<file path="config.mk">
export PLATFORM = ihp-sg13g2
export DESIGN_NAME = line_plant_sim
export DESIGN_NICKNAME = d
export VERILOG_FILES = /design/src/rtl/line_pkg.sv /design/src/rtl/pill_pulse_gen.sv /design/src/rtl/line_plant_sim.sv
export SDC_FILE = /design/constraint.sdc
export NUM_CORES = 1
export LEC_CHECK = 0
export ABC_AREA = 1
export BUFFER_PORTS_ARGS = -buffer_cell sg13g2_buf_2
export CAP_MARGIN = 15
export CORE_ASPECT_RATIO = 0.5
export CORE_MARGIN = 20
export CORE_UTILIZATION = 45
export DETAILED_ROUTE_END_ITERATION = 16
export PLACE_DENSITY_LB_ADDON = 0.12
export SLEW_MARGIN = 20
export SYNTH_ARGS = -nofsm -noshare
export SYNTH_HDL_FRONTEND = slang
export SYNTH_SLANG_ARGS = --single-unit
</file>
<file path="constraint.sdc">
create_clock -name clk_1khz -period 2.3 [get_ports clk_1khz]
set_clock_uncertainty 0.2 [all_clocks]
set_input_delay 0.46 -clock clk_1khz [delete_from_list [all_inputs] [get_ports clk_1khz]]
set_output_delay 0.46 -clock clk_1khz [all_outputs]
set_load 0.02 [all_outputs]
</file>
<file path="src/rtl/line_pkg.sv">
// Shared definitions for the pill line plant model: FSM encoding, parameter defaults and
// saturating arithmetic used by the plant and by controller-side benches.
package line_pkg;

  typedef enum logic [1:0] {
    StIdle    = 2'd0,
    StFeeding = 2'd1,
    StMoving  = 2'd2,
    StJammed  = 2'd3
  } plant_state_e;

  localparam int unsigned PillPeriodDef   = 1000;
  localparam int unsigned PulseWDef       = 50;
  localparam int unsigned SwitchCyclesDef = 1500;
  localparam int unsigned StockInitDef    = 500;
  localparam int unsigned RefillAmtDef    = 100;

  localparam int unsigned CountMax  = 999;
  localparam int unsigned BottleMax = 99;

  function automatic logic [9:0] sat_add_999(input logic [9:0] a, input int unsigned b);
    int unsigned s;
    s = 32'(a) + b;
    return (s > CountMax) ? 10'(CountMax) : 10'(s);
  endfunction

endpackage

</file>
<file path="src/rtl/pill_pulse_gen.sv">
// Pill period counter plus hopper pulse stretcher; emit_o marks the cycle a pill is released,
// pulse_o is the stretched registered pulse that follows it.
module pill_pulse_gen #(
  parameter int unsigned PILL_PERIOD = 10,
  parameter int unsigned PULSE_W     = 3
) (
  input  logic clk_i,
  input  logic rst_i,
  input  logic enable_i,
  input  logic ok_i,
  output logic emit_o,
  output logic pulse_o
);

  localparam int unsigned CntW = (PILL_PERIOD > 1) ? $clog2(PILL_PERIOD) : 1;
  localparam int unsigned RemW = $clog2(PULSE_W + 1);
  localparam logic [CntW-1:0] CntLast = CntW'(PILL_PERIOD - 1);
  localparam logic [RemW-1:0] RemInit = RemW'(PULSE_W - 1);

  logic [CntW-1:0] cnt_q, cnt_d;
  logic [RemW-1:0] rem_q, rem_d;
  logic            pulse_q, pulse_d;
  logic            at_last;

  always_comb begin
    at_last = (cnt_q == CntLast);
    emit_o  = enable_i & ok_i & at_last;
    cnt_d   = '0;
    if (enable_i && !at_last) begin
      cnt_d = cnt_q + CntW'(1);
    end
    // A started pulse runs to completion regardless of enable_i.
    pulse_d = pulse_q;
    rem_d   = rem_q;
    if (emit_o) begin
      pulse_d = 1'b1;
      rem_d   = RemInit;
    end else if (rem_q != '0) begin
      rem_d = rem_q - RemW'(1);
    end else begin
      pulse_d = 1'b0;
    end
  end

  always_ff @(posedge clk_i) begin
    if (rst_i) begin
      cnt_q   <= '0;
      rem_q   <= '0;
      pulse_q <= 1'b0;
    end else begin
      cnt_q   <= cnt_d;
      rem_q   <= rem_d;
      pulse_q <= pulse_d;
    end
  end

  assign pulse_o = pulse_q;

endmodule

</file>
<file path="src/rtl/line_plant_sim.sv">
// Behavioural plant for a pill-bottling line: hopper dispensing pills into a bottle, conveyor
// bottle changes with jam injection, and manual hopper refill.
module line_plant_sim
  import line_pkg::*;
#(
  parameter int unsigned PILL_PERIOD   = PillPeriodDef,
  parameter int unsigned PULSE_W       = PulseWDef,
  parameter int unsigned SWITCH_CYCLES = SwitchCyclesDef,
  parameter int unsigned STOCK_INIT    = StockInitDef,
  parameter int unsigned REFILL_AMT    = RefillAmtDef
) (
  input  logic       clk_1khz,
  input  logic       switch_clr,
  input  logic       feed_en,
  input  logic       bottle_req,
  input  logic       refill,
  input  logic       inj_stall,
  input  logic       inj_jam,
  output logic       hopper_level,
  output logic       conveyor_signal,
  output logic [9:0] stock,
  output logic [9:0] pills_in_bottle,
  output logic [6:0] bottle_cnt,
  output logic [1:0] plant_state
);

  localparam int unsigned MvW = (SWITCH_CYCLES > 1) ? $clog2(SWITCH_CYCLES) : 1;
  localparam logic [MvW-1:0] MvLast = MvW'(SWITCH_CYCLES - 1);

  plant_state_e   state_q, state_d;
  logic [MvW-1:0] mv_q, mv_d;
  logic [9:0]     stock_q, stock_d, stock_add;
  logic [9:0]     pills_q, pills_d;
  logic [6:0]     bottle_q, bottle_d;
  logic           refill_q;
  logic           conv_q, conv_d;
  logic           refill_rise;
  logic           complete;
  logic           emit;
  logic           pulse;

  pill_pulse_gen #(
    .PILL_PERIOD (PILL_PERIOD),
    .PULSE_W     (PULSE_W)
  ) u_pulse_gen (
    .clk_i    (clk_1khz),
    .rst_i    (switch_clr),
    .enable_i (state_q == StFeeding),
    .ok_i     ((stock_q != '0) && !inj_stall),
    .emit_o   (emit),
    .pulse_o  (pulse)
  );

  always_comb begin
    state_d  = state_q;
    mv_d     = '0;
    complete = 1'b0;
    unique case (state_q)
      StIdle: begin
        if (bottle_req) begin
          state_d = StMoving;
        end else if (feed_en) begin
          state_d = StFeeding;
        end
      end
      StFeeding: begin
        if (bottle_req) begin
          state_d = StMoving;
        end else if (!feed_en) begin
          state_d = StIdle;
        end
      end
      StMoving: begin
        if (mv_q == MvLast) begin
          if (inj_jam) begin
            state_d = StJammed;
          end else begin
            state_d  = StIdle;
            complete = 1'b1;
          end
        end else begin
          mv_d = mv_q + MvW'(1);
        end
      end
      StJammed: begin
        if (!inj_jam) begin
          state_d  = StIdle;
          complete = 1'b1;
        end
      end
      default: state_d = StIdle;
    endcase
  end

  always_comb begin
    refill_rise = refill & ~refill_q;
    // Refill saturates first, then the emitted pill is taken out.
    stock_add   = refill_rise ? sat_add_999(stock_q, REFILL_AMT) : stock_q;
    stock_d     = emit ? stock_add - 10'd1 : stock_add;
    pills_d     = pills_q;
    if (complete) begin
      pills_d = '0;
    end else if (emit) begin
      pills_d = sat_add_999(pills_q, 1);
    end
    bottle_d = bottle_q;
    if (complete && (bottle_q < 7'(BottleMax))) begin
      bottle_d = bottle_q + 7'd1;
    end
    conv_d = (state_q == StIdle) || (state_q == StFeeding);
  end

  always_ff @(posedge clk_1khz) begin
    if (switch_clr) begin
      state_q  <= StIdle;
      mv_q     <= '0;
      stock_q  <= 10'(STOCK_INIT);
      pills_q  <= '0;
      bottle_q <= '0;
      refill_q <= 1'b0;
      conv_q   <= 1'b1;
    end else begin
      state_q  <= state_d;
      mv_q     <= mv_d;
      stock_q  <= stock_d;
      pills_q  <= pills_d;
      bottle_q <= bottle_d;
      refill_q <= refill;
      conv_q   <= conv_d;
    end
  end

  assign hopper_level    = pulse;
  assign conveyor_signal = conv_q;
  assign stock           = stock_q;
  assign pills_in_bottle = pills_q;
  assign bottle_cnt      = bottle_q;
  assign plant_state     = state_q;

endmodule
</file>
# After elaboration in Yosys (flattened, before gate mapping)
# Cells that the tools add are included.
# classes
n_mux,19
addsub,7
n_lt_le_gt_ge,3
eq_ne,10
reduce_logical,15
bitwise,6
# op_table
operator,n
10-bit two-way mux,4
"11-bit by 10-bit > comparator with 1-bit output, second input constant",2
2-bit two-way mux,7
6-bit two-way mux,2
"10-bit by 1-bit adder with 11-bit output, second input constant",1
"10-bit by 7-bit adder with 11-bit output, second input constant",1
"11-bit by 1-bit adder with 11-bit output, second input constant",1
"11-bit equality test, second input constant",1
"10-bit by 1-bit adder with 10-bit output, second input constant",1
"10-bit equality test, second input constant",1
10-bit nonzero test,1
"10-bit by 1-bit subtractor with 10-bit output, second input constant",1
2-bit case mux with 4 select lines,1
"7-bit by 1-bit adder with 7-bit output, second input constant",1
"7-bit < comparator, second input constant",1
"2-bit != test, second input constant",3
"3-bit != test, second input constant",2
6-bit nonzero test,1
2-bit OR reduction,3
"6-bit by 1-bit subtractor with 6-bit output, second input constant",1
"2-bit equality test, second input constant",2
1-bit two-way mux,4
4-bit AND reduction,1
1-bit bitwise AND,3
other kinds (9),14
# totals
register_bits,59
in_bits,7
out_inout_bits,31
wordCells,71

# Logic depth before layout (Yosys ltp)
# Gate-level depths: netlist (run 1).
# depth
word_depth,6
ltp_mapped,13
ltp_nobuf,13

# By module
# A second synthesis (run 1) with hierarchy kept.
# hier_totals
cells_unflattened,365
hier_area_um2,5492.2
# by_module_without_submodules
module,area_each_um2,instances,cells_each
line_plant_sim,4000.8,1,271
pill_pulse_gen,1491.4,1,94

# Worst setup path before layout (run 1)
# No wires, ideal clock.
# synth_path
path_type,input -> register
startpoint,input port refill
endpoint,"register stock_q[9], in the netlist stock[9]"
path_buffers,0
path_stages,11
setup_ns,0.118
setup_slack_ns,0.554
required_ns,1.982
arrival_ns,1.429
path_cell_list,inv_1 > nor2_1 > inv_1 > nor2b_1 > nand2_1 > nand3b_1 > nand4_1 > nor3_2 > nand3_1 > nand2_1 > nor2b_1
# synth_between
elab_chain_cells,4
# synth_lines
element,line,rtl
from (decl),line_plant_sim.sv:16,"input logic refill,"
1-bit bitwise AND *,line_plant_sim.sv:96,refill_rise = refill & ~refill_q;
10-bit two-way mux *,line_plant_sim.sv:98,"stock_add = refill_rise ? sat_add_999(stock_q, REFILL_AMT) : stock_q;"
10-bit by 1-bit subtractor with 10-bit output,line_plant_sim.sv:99,stock_d = emit ? stock_add - 10'd1 : stock_add;
10-bit two-way mux *,line_plant_sim.sv:99,
to (signal assigned),line_plant_sim.sv:117,stock_q <= 10'(STOCK_INIT);
to (signal assigned),line_plant_sim.sv:125,stock_q <= stock_d;
to (decl),line_plant_sim.sv:32,"logic [9:0] stock_q, stock_d, stock_add;"
# Mark *: on every way between the ends. The rest lies on a longest branch, timed or not.
# A chain may end at the register's enable or synchronous reset.

# Final worst setup path (run 1)
# layout_path
startpoint,"register pills_q[0], in the netlist pills_in_bottle[0]"
endpoint,"register pills_q[5], in the netlist pills_in_bottle[5]"
# layout_between
elab_chain_cells,3
# layout_lines
element,line,rtl
from (decl),line_plant_sim.sv:33,"logic [9:0] pills_q, pills_d;"
from (signal assigned),line_plant_sim.sv:126,pills_q <= pills_d;
10-bit by 1-bit adder with 11-bit output *,line_pkg.sv:23,s = 32'(a) + b;
11-bit by 10-bit > comparator with 1-bit output,line_pkg.sv:24,return (s > CountMax) ? 10'(CountMax) : 10'(s);
10-bit two-way mux *,line_pkg.sv:24,
# Marked as above.

==> metrics.md, run 1 <==
| Metric | Value |
|---|---|
| Share of post-route cells with drive strength above 1 | `a little over an eighth` |
| Setup bufs post-CTS | `0` |
| I/O pin count | `38` |
| Nets | `a little over 500` |
| Cts bufs inserted | `17` |
| Worst path arrival time | `~1.8 ns` |
| Die footprint | `~0.023 mm^2` |
| Syn Inst Count | `approximately 380` |
| Kind of critical path | `flop to flop` |
| Fin. Hold Viols | `0` |
| PD cells | `~440 mW/mm^2` |
| Synth Flop Type | `dfrbpq_1` |
| CP Buf/Inv Count | `0` |
| Initial Util | `between 40% and 50%` |
| Final Setup Violations | `0` |
| Post-layout minimum cycle time | `1.79 ns` |
| Status | `complete, but fails checks` |
| Slew Limit Fails | `0` |
| Setup_tns | `0 ns` |
| Port-buffer cells | `37` |
| Row cnt | `20` |
| GR Overflow Total | `0` |
| Total chip power | `around 3.1 mW` |
| CTS H-tree lvls | `4` |
| 1st-pass router iterations | `4` |
| CTS Buffer Depth | `2` |
| Post-synth top cells | `nor2_1, inv_1, dfrbpq_1` |
| Yosys top cell area share | `52.3%` |
| CP max-delay cell | `dfrbpq_1` |
| WL Metal4 | `76 um` |
| Avg WL per Cell | `17.8 um` |
| Metal3 wire length | `about 4000 um` |
| Crit-path most repeated cell | `nor2_1` |
| DR vias/cell | `between 5 and 6` |
| Count leader, synth | `nor2_1` |
| Post-CTS sizing | `0` |
| Gpl congestion | `between 0.4 and 0.5` |
| Root Driver | `buf_8` |
| CP Capture Type | `flop` |
| Max Cap Violations | `0` |
| Leakage | `between 300 and 400 nW` |
| Delay-heaviest family, CP | `simple AND/OR/NAND/NOR gates` |
| CTS tree | `built` |
| Core area | `0.0118 mm^2` |
| Hold crit path type | `flop to flop` |
| Worst path depth | `10` |
| Layout overhead on the synthesized area | `28.1%` |
| Slew @ Worst Pin | `0.487 ns` |
| Synthesized flop and latch total | `between 50 and 60` |
| Sequential fraction of the synthesis area | `~52%` |
| Slew margin rel. | `between 80% and 90%` |
| Tot GR Track Use | `under 10%` |
| Top post-synthesis cells by area | `dfrbpq_1, nor2_1, inv_1` |
| Final Worst Setup Slack | `a little over 0.5 ns` |
| Hold EP | `mv_q[0]$_SDFF_PP0_` |
| Total wire length | `slightly below 9000 um` |
| Yosys warnings | `1` |
| R2R setup slack | `~0.5 ns` |
| Vias in the first global route | `2578` |
| Vias | `approximately 2500` |
| Final worst-path cycle share | `slightly below 80%` |
| Post-CTS Hold Fix Bufs | `0` |
| Worst reg-to-reg path cell count | `10` |
| Initial antenna violation count | `0` |
| ANT nets after route | `0` |
| Reg-to-Reg End | `pills_in_bottle[5]$_SDFFE_PP0P_` |
| CTS Sinks | `59` |
| Drt drc | `0` |
| CP max FO | `6` |
| Die Wd | `slightly below 200 um` |
| CP max stage delay | `approximately 0.24 ns` |
| Mean Syn Cell Area | `~15 um^2` |
| Failing checks | `fanout limit` |
| Ant diodes | `0` |
| Max-fanout violation count | `1` |
| Cells on Worst Hold Path | `1` |
| Pre-CTS setup slack | `just over 0.3 ns` |
| Clk pin slew, worst setup/hold paths | `0.03 ns` |
| Tapcell count | `0` |
| Top cell type by total area after synthesis | `dfrbpq_1` |
| Worst vdd ir | `5440 uV` |
| CP Launch Type | `flop` |
| Fmax achieved | `about 0.56 GHz` |
| Finished Core Util | `approximately 60%` |
| Cell Area, Synth | `~0.0055 mm^2` |
| RSZ-0062 raised after global routing | `no` |
| Pin count of the biggest net entering global routing | `17` |
| DRT iter0 DRCs | `a little under 90` |
| Fill count | `663` |
| Hpwl dp | `approximately 6800 um` |
| WL Metal2 | `a little under 5000 um` |
| First-pass GRT wire length | `between 10000 and 15000 um` |
| Min-delay src | `mv_q[0]$_SDFF_PP0_` |
| Critical Path RT | `about 2.3 ns` |
| Worst skew pair latency | `roughly 0.29 ns` |
| CP cell instances | `nand3_1 > nor2_1 > nand3_1 > nand3b_1 > nor2_1 > nor2_1 > nor3_1 > nor2b_1 > and2_1 > a21oi_1` |
| Synth cell types | `27` |
| Reg2reg start | `pills_in_bottle[0]$_SDFFE_PP0P_` |
| Die Span Y | `approximately 120 um` |
[cell usage in the layout (no fill, tap or decap)]
cell type  instances
a21o_1             1
a21oi_1           26
a221oi_1           3
a22oi_1            1
and2_1             5
and3_1             1
buf_1              6
buf_16            16
buf_2             37
buf_8              1
dfrbpq_1          59
inv_1             65
inv_2              1
nand2_1           40
nand2_2            5
nand2b_1          10
nand3_1           18
nand3b_1           4
nand4_1            6
nor2_1            62
nor2_2             1
nor2b_1            8
nor2b_2            1
nor3_1            33
nor3_2             3
nor4_1             2
o21ai_1           15
tiehi             59
xnor2_1            8
xor2_1             2
[how the worst max path moves through the flow]
| stage | from | endpoint | slack [ns] |
|---|---|---|---|
| 6_report | pills_in_bottle[0]$_SDFFE_PP0P_ | pills_in_bottle[5]$_SDFFE_PP0P_ | 0.51 |
| 5_1_grt | pills_in_bottle[0]$_SDFFE_PP0P_ | pills_in_bottle[5]$_SDFFE_PP0P_ | 0.32 |
| 4_1_cts | pills_in_bottle[0]$_SDFFE_PP0P_ | pills_in_bottle[5]$_SDFFE_PP0P_ | 0.51 |
| 3_5_place_dp | refill | stock[9]$_SDFF_PP0_ | 0.31 |
| 3_3_place_gp | refill | stock[9]$_SDFF_PP0_ | 0.35 |
| 2_1_floorplan | refill | stock[9]$_SDFF_PP0_ | 0.55 |
[state kept, by name, summed over array words and instances (netlist names)]
register	count
plant_state	2
pills_in_bottle	10
u_pulse_gen.cnt_q	10
bottle_cnt	7
u_pulse_gen.pulse_o	1
refill_q	1
mv_q	11
conveyor_signal	1
u_pulse_gen.rem_q	6
stock	10
[metrics by stage]
step / hold WS (ns) / cell area [um^2] / std cells
2_1_floorplan: 0.0456 / 5950 / 437
3_3_place_gp: 0.0566 / 6310 / 477
3_5_place_dp: 0.0618 / 6310 / 477
4_1_cts: 0.0701 / 7080 / 499
5_1_grt: 0.0965 / 7080 / 499
6_report: 0.0642 / 7080 / 499
[cell families (layout without fill, tap and decap cells)]
| group | Yosys count | count (layout) | synth area share (%) |
|---|---|---|---|
| AOI/OAI and AO/OA | 46 | 46 | 7.94 |
| DFF | 59 | 59 | 52.3 |
| buffers and inverters | 64 | 126 | 6.43 |
| other | 1 | 59 | 0.131 |
| and+or+nand+nor | 199 | 199 | 30.6 |
| xor gates and xnor gates | 10 | 10 | 2.63 |
[final cells by class]
type / instances / area [um^2] / share of cell area [%]
clock inverters: 5 / 27.2 / 0.384
inverters: 61 / 334 / 4.71
multi-input cells: 255 / 2270 / 32.1
tie cells: 59 / 428 / 6.05
repair buffers: 43 / 379 / 5.35
flip-flops and latches: 59 / 2890 / 40.8
clock buffers: 17 / 749 / 10.6
[metal layers]
layer	share of wire, %	vias to the layer above	GRT usage (%)
Metal5	0	-	0
Metal1	-	1448	-
Metal4	0.86	0	0
Metal3	45	12	9.37
Metal2	55	1038	13.0
[power breakdown]
group / internal, mW / switching, mW
Sequential: 1.45 / 0.0276
Clock: 1.04 / 0.378
Combinational: 0.0752 / 0.137
Total: 2.57 / 0.542
[worst reg2reg max path, stage delays in order (launching register included)]
cell,delay [ns]
dfrbpq_1,0.24
nand3_1,0.17
nor2_1,0.16
nand3_1,0.17
nand3b_1,0.15
nor2_1,0.12
nor2_1,0.07
nor3_1,0.09
nor2b_1,0.08
and2_1,0.13
a21oi_1,0.08
Note: power is estimated with default switching activity, not from simulation.
==> run 2, diff against run 1 <==
Clock period 2.3 ns to 1.6 ns, I/O delays scaled along.
==> run 2 against run 1 <==
The flow finishes with violations (fanout limit, setup timing). Clock power up 50%. Hold slack worse by 0.056 ns. Global-route usage is 0.67 points higher. Utilization grew 7.0 points. Cell count is 19% higher. Via count grew 16%. Non-clock buffer count increased by 84. Routed wire length up 16%. Largest cell class unchanged. Highest routed layer unchanged.
==> metrics.md, run 2 (synthesis gave the netlist of run 1 again) <==
| Metric | Value |
|---|---|
| DRT iter0 DRCs | `~140` |
| Placed cell count | `540` |
| Critical Path RT | `1.58 ns` |
| Hold crit path type | `input port to flop` |
| CP max FO | `4` |
| Layout overhead on the synthesized area | `43.2%` |
| 1st-pass router iterations | `4` |
| Commonest non-fill, non-tap cell in the layout | `buf_1` |
| CP max stage delay | `around 0.18 ns` |
| Drt drc | `0` |
| Max Cap Violations | `0` |
| Root Driver | `buf_8` |
| Die Wd | `197 um` |
| Initial antenna violation count | `0` |
| Hpwl dp | `about 7500 um` |
| CP Buf/Inv Count | `1` |
| Max FFs per register | `11` |
| Tot GR Track Use | `under 10%` |
| Final Worst Setup Slack | `-0.0595 ns` |
| Gpl congestion | `between 0.4 and 0.5` |
| Slew margin rel. | `between 90% and 100%` |
| CP max-delay cell | `dfrbpq_2` |
| ANT nets after route | `0` |
| Post-route insts no fill | `592` |
| RSZ-0062 raised after global routing | `yes` |
| First-pass GRT wire length | `about 16000 um` |
| Initial Util | `between 40% and 50%` |
| Vias in the first global route | `around 2900` |
| Leakage | `between 200 and 300 nW` |
| Cells on Worst Hold Path | `2` |
| Share of post-route cells with drive strength above 1 | `18.4%` |
| Crit-path most repeated cell | `nand3_1` |
| Cts bufs inserted | `17` |
| Worst vdd ir | `between 10000 and 15000 uV` |
| Final Setup Violations | `5` |
| Avg WL per Cell | `between 15 and 20 um` |
| GR Overflow Total | `0` |
| CP cell instances | `nor2_2 > nand3_1 > nand3_1 > buf_2 > nand2_2 > nor3_2 > nand4_1 > nor3_2 > nand3_1 > nand2_1 > nor2b_1` |
| CP Launch Type | `flop` |
| Port-buffer cells | `37` |
| Slew @ Worst Pin | `a little over 0.2 ns` |
| Worst path depth | `11` |
| Kind of critical path | `flop to flop` |
| Delay-heaviest family, CP | `simple AND/OR/NAND/NOR gates` |
| Total chip power | `around 4.6 mW` |
| Worst reg-to-reg path cell count | `11` |
| Core area | `~0.012 mm^2` |
| CTS H-tree lvls | `4` |
| PD cells | `between 500 and 600 mW/mm^2` |
| Max-fanout violation count | `1` |
| Highest-count cells in the layout ignoring fill and taps | `buf_1, inv_1, tiehi, nor2_1, dfrbpq_1` |
| Fmax achieved | `approximately 0.60 GHz` |
| Slew Limit Fails | `0` |
| CTS tree | `built` |
| Fin. Hold Viols | `0` |
| Post-CTS Hold Fix Bufs | `0` |
| Status | `complete, but fails checks` |
| Most flop-heavy register | `mv_q` |
| Failing checks | `fanout limit, setup timing` |
| Worst skew pair latency | `a little under 0.3 ns` |
| Final worst-path cycle share | `104%` |
| Nets | `~590` |
| Tapcell count | `0` |
| Pre-CTS setup slack | `-0.107 ns` |
| Post-layout minimum cycle time | `1.66 ns` |
| Row cnt | `20` |
| CP Capture Type | `flop` |
| Die Span Y | `118 um` |
| Total wire length | `~10000 um` |
| Pin count of the biggest net entering global routing | `17` |
| I/O pin count | `38` |
| Vias | `approximately 2900` |
| Worst path arrival time | `between 1.5 and 2 ns` |
| Ant diodes | `0` |
| Die footprint | `about 0.023 mm^2` |
| Clk pin slew, worst setup/hold paths | `0.03 ns` |
| CTS Buffer Depth | `2` |
| CTS Sinks | `59` |
| DR vias/cell | `4.90` |
## run 2: cell types whose count changed in the layout (fill, tap and decap cells not counted), sizes merged
cell,before,now
buf,60,153
## run 2: path summary, 6_finish.rpt
path,start,endpoint,slack (ns)
max,stock[3]$_SDFF_PP0_,stock[9]$_SDFF_PP0_,-0.06
min,switch_clr,bottle_cnt[0]$_SDFFE_PP0P_,0.009
max reg2reg,stock[3]$_SDFF_PP0_,stock[9]$_SDFF_PP0_,-0.06
min reg2reg,u_pulse_gen.cnt_q[0]$_SDFF_PP0_,u_pulse_gen.cnt_q[0]$_SDFF_PP0_,0.09
## run 2: cell type report
| type | count | area, um^2 |
|---|---|---|
| fill | 609 | 3920 |
| tie | 59 | 428 |
| sequential | 59 | 2910 |
| timing repair buffer | 127 | 1000 |
| inverter | 61 | 337 |
| clock inverter | 5 | 27.2 |
| clock buffer | 26 | 815 |
| multi-input combinational | 255 | 2400 |
## run 2: per-layer routing
layer	routed length (um)	share of wire, %	vias to the layer above	global-route usage, %
Metal3	4270	42	30	9.59
Metal5	0	0	-	0
Metal2	5810	57	1242	15.9
Metal4	178	1.7	0	0
Metal1	-	-	1630	-
## run 2: through the flow
| stage | hold slack [ns] | utilization (%) | setup TNS, ns | area, um^2 |
|---|---|---|---|---|
| floorplan | 0.0456 | - | -0.0116 | 5950 |
| finish | 0.00868 | 66.9 | -0.178 | 7910 |
| detailed placement | 0.0791 | 57.2 | -0.401 | 6770 |
| global route | 0.00228 | 66.9 | -1.35 | 7910 |
| CTS | 0.00278 | 65.0 | 0 | 7690 |
| global placement | 0.0709 | 57.2 | -0.0868 | 6770 |
## run 2: where the power goes
part	internal, mW	switching, mW	total, mW
Sequential	2.09	0.0350	2.12
Combinational	0.137	0.220	0.357
Clock	1.57	0.569	2.13
## run 2: what timing repair did
item	CTS	global route
pin swaps	8	18
setup buffers	7	14
resized for setup	6	33
setup endpoints to repair	5	23
==> run 3, diff against run 2 <==
Settings changed: ABC_AREA 1 to default.
==> run 3 against run 2 <==
Design area fell by 2.4%. Highest routed layer unchanged. Clock power fell by 3%. Register-to-register slack improved by 0.10 ns. Routed wire length rose by 2.2%. Critical endpoint is now stock[8]$_SDFF_PP1_. Clock-buffer cell count fell by 9. The run ends with fanout limit unresolved.
==> metrics.md, run 3 <==
| Metric | Value |
|---|---|
| First-pass GRT wire length | `approximately 17000 um` |
| Max Cap Violations | `0` |
| Min-delay src | `feed_en` |
| Die footprint | `0.0242 mm^2` |
| Final worst-path cycle share | `between 90% and 100%` |
| Cts bufs inserted | `17` |
| Combinational Power Share | `just over 8%` |
| Fmax achieved | `about 0.64 GHz` |
| Synthesized flop and latch total | `between 50 and 60` |
| Hold crit path type | `input port to flop` |
| Post-route insts no fill | `approximately 500` |
| Vias in the first global route | `~2900` |
| Max FFs per register | `11` |
| PD cells | `589 mW/mm^2` |
| Hold EP | `plant_state[0]$_SDFFE_PP0P_` |
| Slew Limit Fails | `0` |
| Layout overhead on the synthesized area | `32.8%` |
| Worst vdd ir | `9710 uV` |
| P_sw | `approximately 0.81 mW` |
| Ant diodes | `0` |
| Die Span Y | `120 um` |
| Kind of critical path | `flop to flop` |
| Worst reg-to-reg path cell count | `7` |
| Drt drc | `0` |
| Pin count of the biggest net entering global routing | `17` |
| Avg WL per Cell | `between 20 and 25 um` |
| Top cell type by total area after synthesis | `dfrbpq_1` |
| Hpwl dp | `8130 um` |
| Worst skew pair latency | `0.29 ns` |
| Syn Inst Count | `between 300 and 400` |
| DRT iter0 DRCs | `130` |
| Die Wd | `~200 um` |
| Initial antenna violation count | `0` |
| Mean Syn Cell Area | `around 16 um^2` |
| Leakage | `about 320 nW` |
| Placed cell count | `a little under 500` |
| Highest-count cells in the layout ignoring fill and taps | `tiehi, dfrbpq_1, nor2_1, buf_1, buf_2` |
| Tot GR Track Use | `approximately 6.2%` |
| Row cnt | `20` |
| Final Setup Violations | `0` |
| Top post-synthesis cells by area | `dfrbpq_1, nor2_1, a21oi_1` |
| Synth cell types | `33` |
| ANT nets after route | `0` |
| Slew @ Worst Pin | `between 0.2 and 0.25 ns` |
| Initial Util | `between 40 and 50%` |
| Total chip power | `4.55 mW` |
| 1st-pass router iterations | `4` |
| CP Capture Type | `flop` |
| R2R setup slack | `a little over 0.04 ns` |
| Total wire length | `10500 um` |
| Failing checks | `fanout limit` |
| CP Launch Type | `flop` |
| I/O pin count | `38` |
| Commonest non-fill, non-tap cell in the layout | `tiehi` |
| Cells on Worst Hold Path | `3` |
| Yosys top cell area share | `between 40 and 50%` |
| Slew margin rel. | `90.8%` |
| Most flop-heavy register | `mv_q` |
| Tapcell count | `0` |
| Synth Flop Type | `dfrbpq_1` |
| GR Overflow Total | `0` |
| Max-fanout violation count | `1` |
| Reg2reg start | `stock[2]$_SDFF_PP1_` |
| Clk pwr share | `a little under half` |
| CTS H-tree lvls | `4` |
| Post-synth top cells | `dfrbpq_1, nor2_1, a21oi_1` |
| Sw Share | `17.9%` |
| CP max FO | `6` |
| Critical Path RT | `~1.6 ns` |
| Gpl congestion | `between 0.4 and 0.5` |
| Share of post-route cells with drive strength above 1 | `15.1%` |
| Clk pin slew, worst setup/hold paths | `0.03 ns` |
| CTS Sinks | `between 50 and 60` |
| Cell Area, Synth | `0.00582 mm^2` |
| Status | `complete, but fails checks` |
| Sequential fraction of the synthesis area | `between 40% and 50%` |
| Count leader, synth | `dfrbpq_1` |
| Fin. Hold Viols | `0` |
| Core area | `0.0121 mm^2` |
| CTS tree | `built` |
| Yosys warnings | `1` |
| DR vias/cell | `5.48` |
| Internal | `between 3 and 4 mW` |
| Port-buffer cells | `37` |
| Reg-to-Reg End | `stock[8]$_SDFF_PP1_` |
| RSZ-0062 raised after global routing | `yes` |
| Setup_tns | `0 ns` |
| Nets | `approximately 520` |
| Worst path arrival time | `1.51 ns` |
| Post-layout minimum cycle time | `between 1.5 and 2 ns` |
| Flop pwr share | `between 40 and 50%` |
| Vias | `roughly 2800` |
| CTS Buffer Depth | `2` |
| Post-CTS Hold Fix Bufs | `0` |
| Root Driver | `buf_8` |
==> run 3: cell count changes in the layout (fill, tap and decap cells not counted), moves of 7 or more <==
| cell | previous run | this run |
|---|---|---|
| a21oi_1 | 20 | 28 |
| and2_1 | 4 | 14 |
| buf_1 | 93 | 44 |
| inv_1 | 63 | 20 |
| nand2_1 | 35 | 24 |
| nand2_2 | 10 | 1 |
| nor2_2 | 9 | 2 |
| nor3_1 | 30 | 11 |
| nor4_1 | 1 | 9 |
| xnor2_1 | 8 | 15 |
| xor2_1 | 2 | 15 |
==> run 3: worst max-delay path: stages, from the launching register on <==
cell and delay, ns:
dfrbpq_2 0.21, buf_8 0.09, nand3_1 0.09, nor4_1 0.16
a221oi_1 0.08, or4_1 0.29, mux2_1 0.17, nor4_2 0.14
==> run 3: worst max-delay path by stage <==
| stage | from | endpoint | slack (ns) |
|---|---|---|---|
| finish | stock[2]$_SDFF_PP1_ | stock[8]$_SDFF_PP1_ | 0.04 |
| global route | u_pulse_gen.cnt_q[2]$_SDFF_PP0_ | pills_in_bottle[6]$_SDFFE_PP0P_ | -0.03 |
| CTS | stock[7]$_SDFF_PP1_ | u_pulse_gen.rem_q[3]$_SDFFE_PP0P_ | 0.002 |
| detailed placement | refill | stock[8]$_SDFF_PP1_ | -0.07 |
| global placement | refill | stock[8]$_SDFF_PP1_ | -0.01 |
| floorplan | stock[7]$_SDFF_PP1_ | stock[8]$_SDFF_PP1_ | 0.004 |
==> run 3: kinds of logic after synthesis <==
group / synth area share [%]
AOI/OAI and AO/OA: 9.23
xor gates and xnor gates: 7.49
buffers and inverters: 3.43
DFF: 49.7
muxes: 1.56
other: 0.125
and+or+nand+nor: 28.5
==> run 3: layout make-up <==
| class | instances | area, um^2 |
|---|---|---|
| inverters | 15 | 81.6 |
| flip-flops and latches | 59 | 2900 |
| clock inverters | 5 | 27.2 |
| repair buffers | 89 | 782 |
| clock buffers | 17 | 749 |
| tie cells | 59 | 428 |
| multi-input cells | 271 | 2760 |
| fillers | 612 | 4400 |
==> run 3: timing repair <==
item                       CTS  global route
setup endpoints to repair    0            15
setup buffers                0             5
gates resized for setup      0            15
==> run 3: per-layer routing <==
metal | routed length, um | vias to the layer above | GRT usage, %
Metal1 | - | 1533 | -
Metal2 | 5520 | 1241 | 15.0
Metal3 | 4740 | 50 | 10.3
Metal4 | 224 | 0 | 0.0567
Metal5 | 0 | - | 0
==> run 3: per-stage QoR <==
stage	util (%)	area [um^2]	worst slack, ns	hold slack, ns
3_5_place_dp	56.3	6830	-0.0710	0.0899
6_report	63.7	7720	0.0413	0.0240
5_1_grt	63.7	7720	-0.0332	0.0208
4_1_cts	62.7	7600	0.00186	0.00946
2_1_floorplan	-	6250	0.00435	0.0817
3_3_place_gp	56.3	6830	-0.0104	0.0875
==> run 3: power by group through the flow <==
stage                     clock (mW)  sequential [mW]  combinational, mW
final                           2.06             2.11              0.378
after global routing            2.16             2.11              0.422
after CTS                       2.09             2.10              0.367
after detailed placement           0             2.12              0.365
after global placement             0             2.12              0.350
after floorplan                    0             2.13              0.240
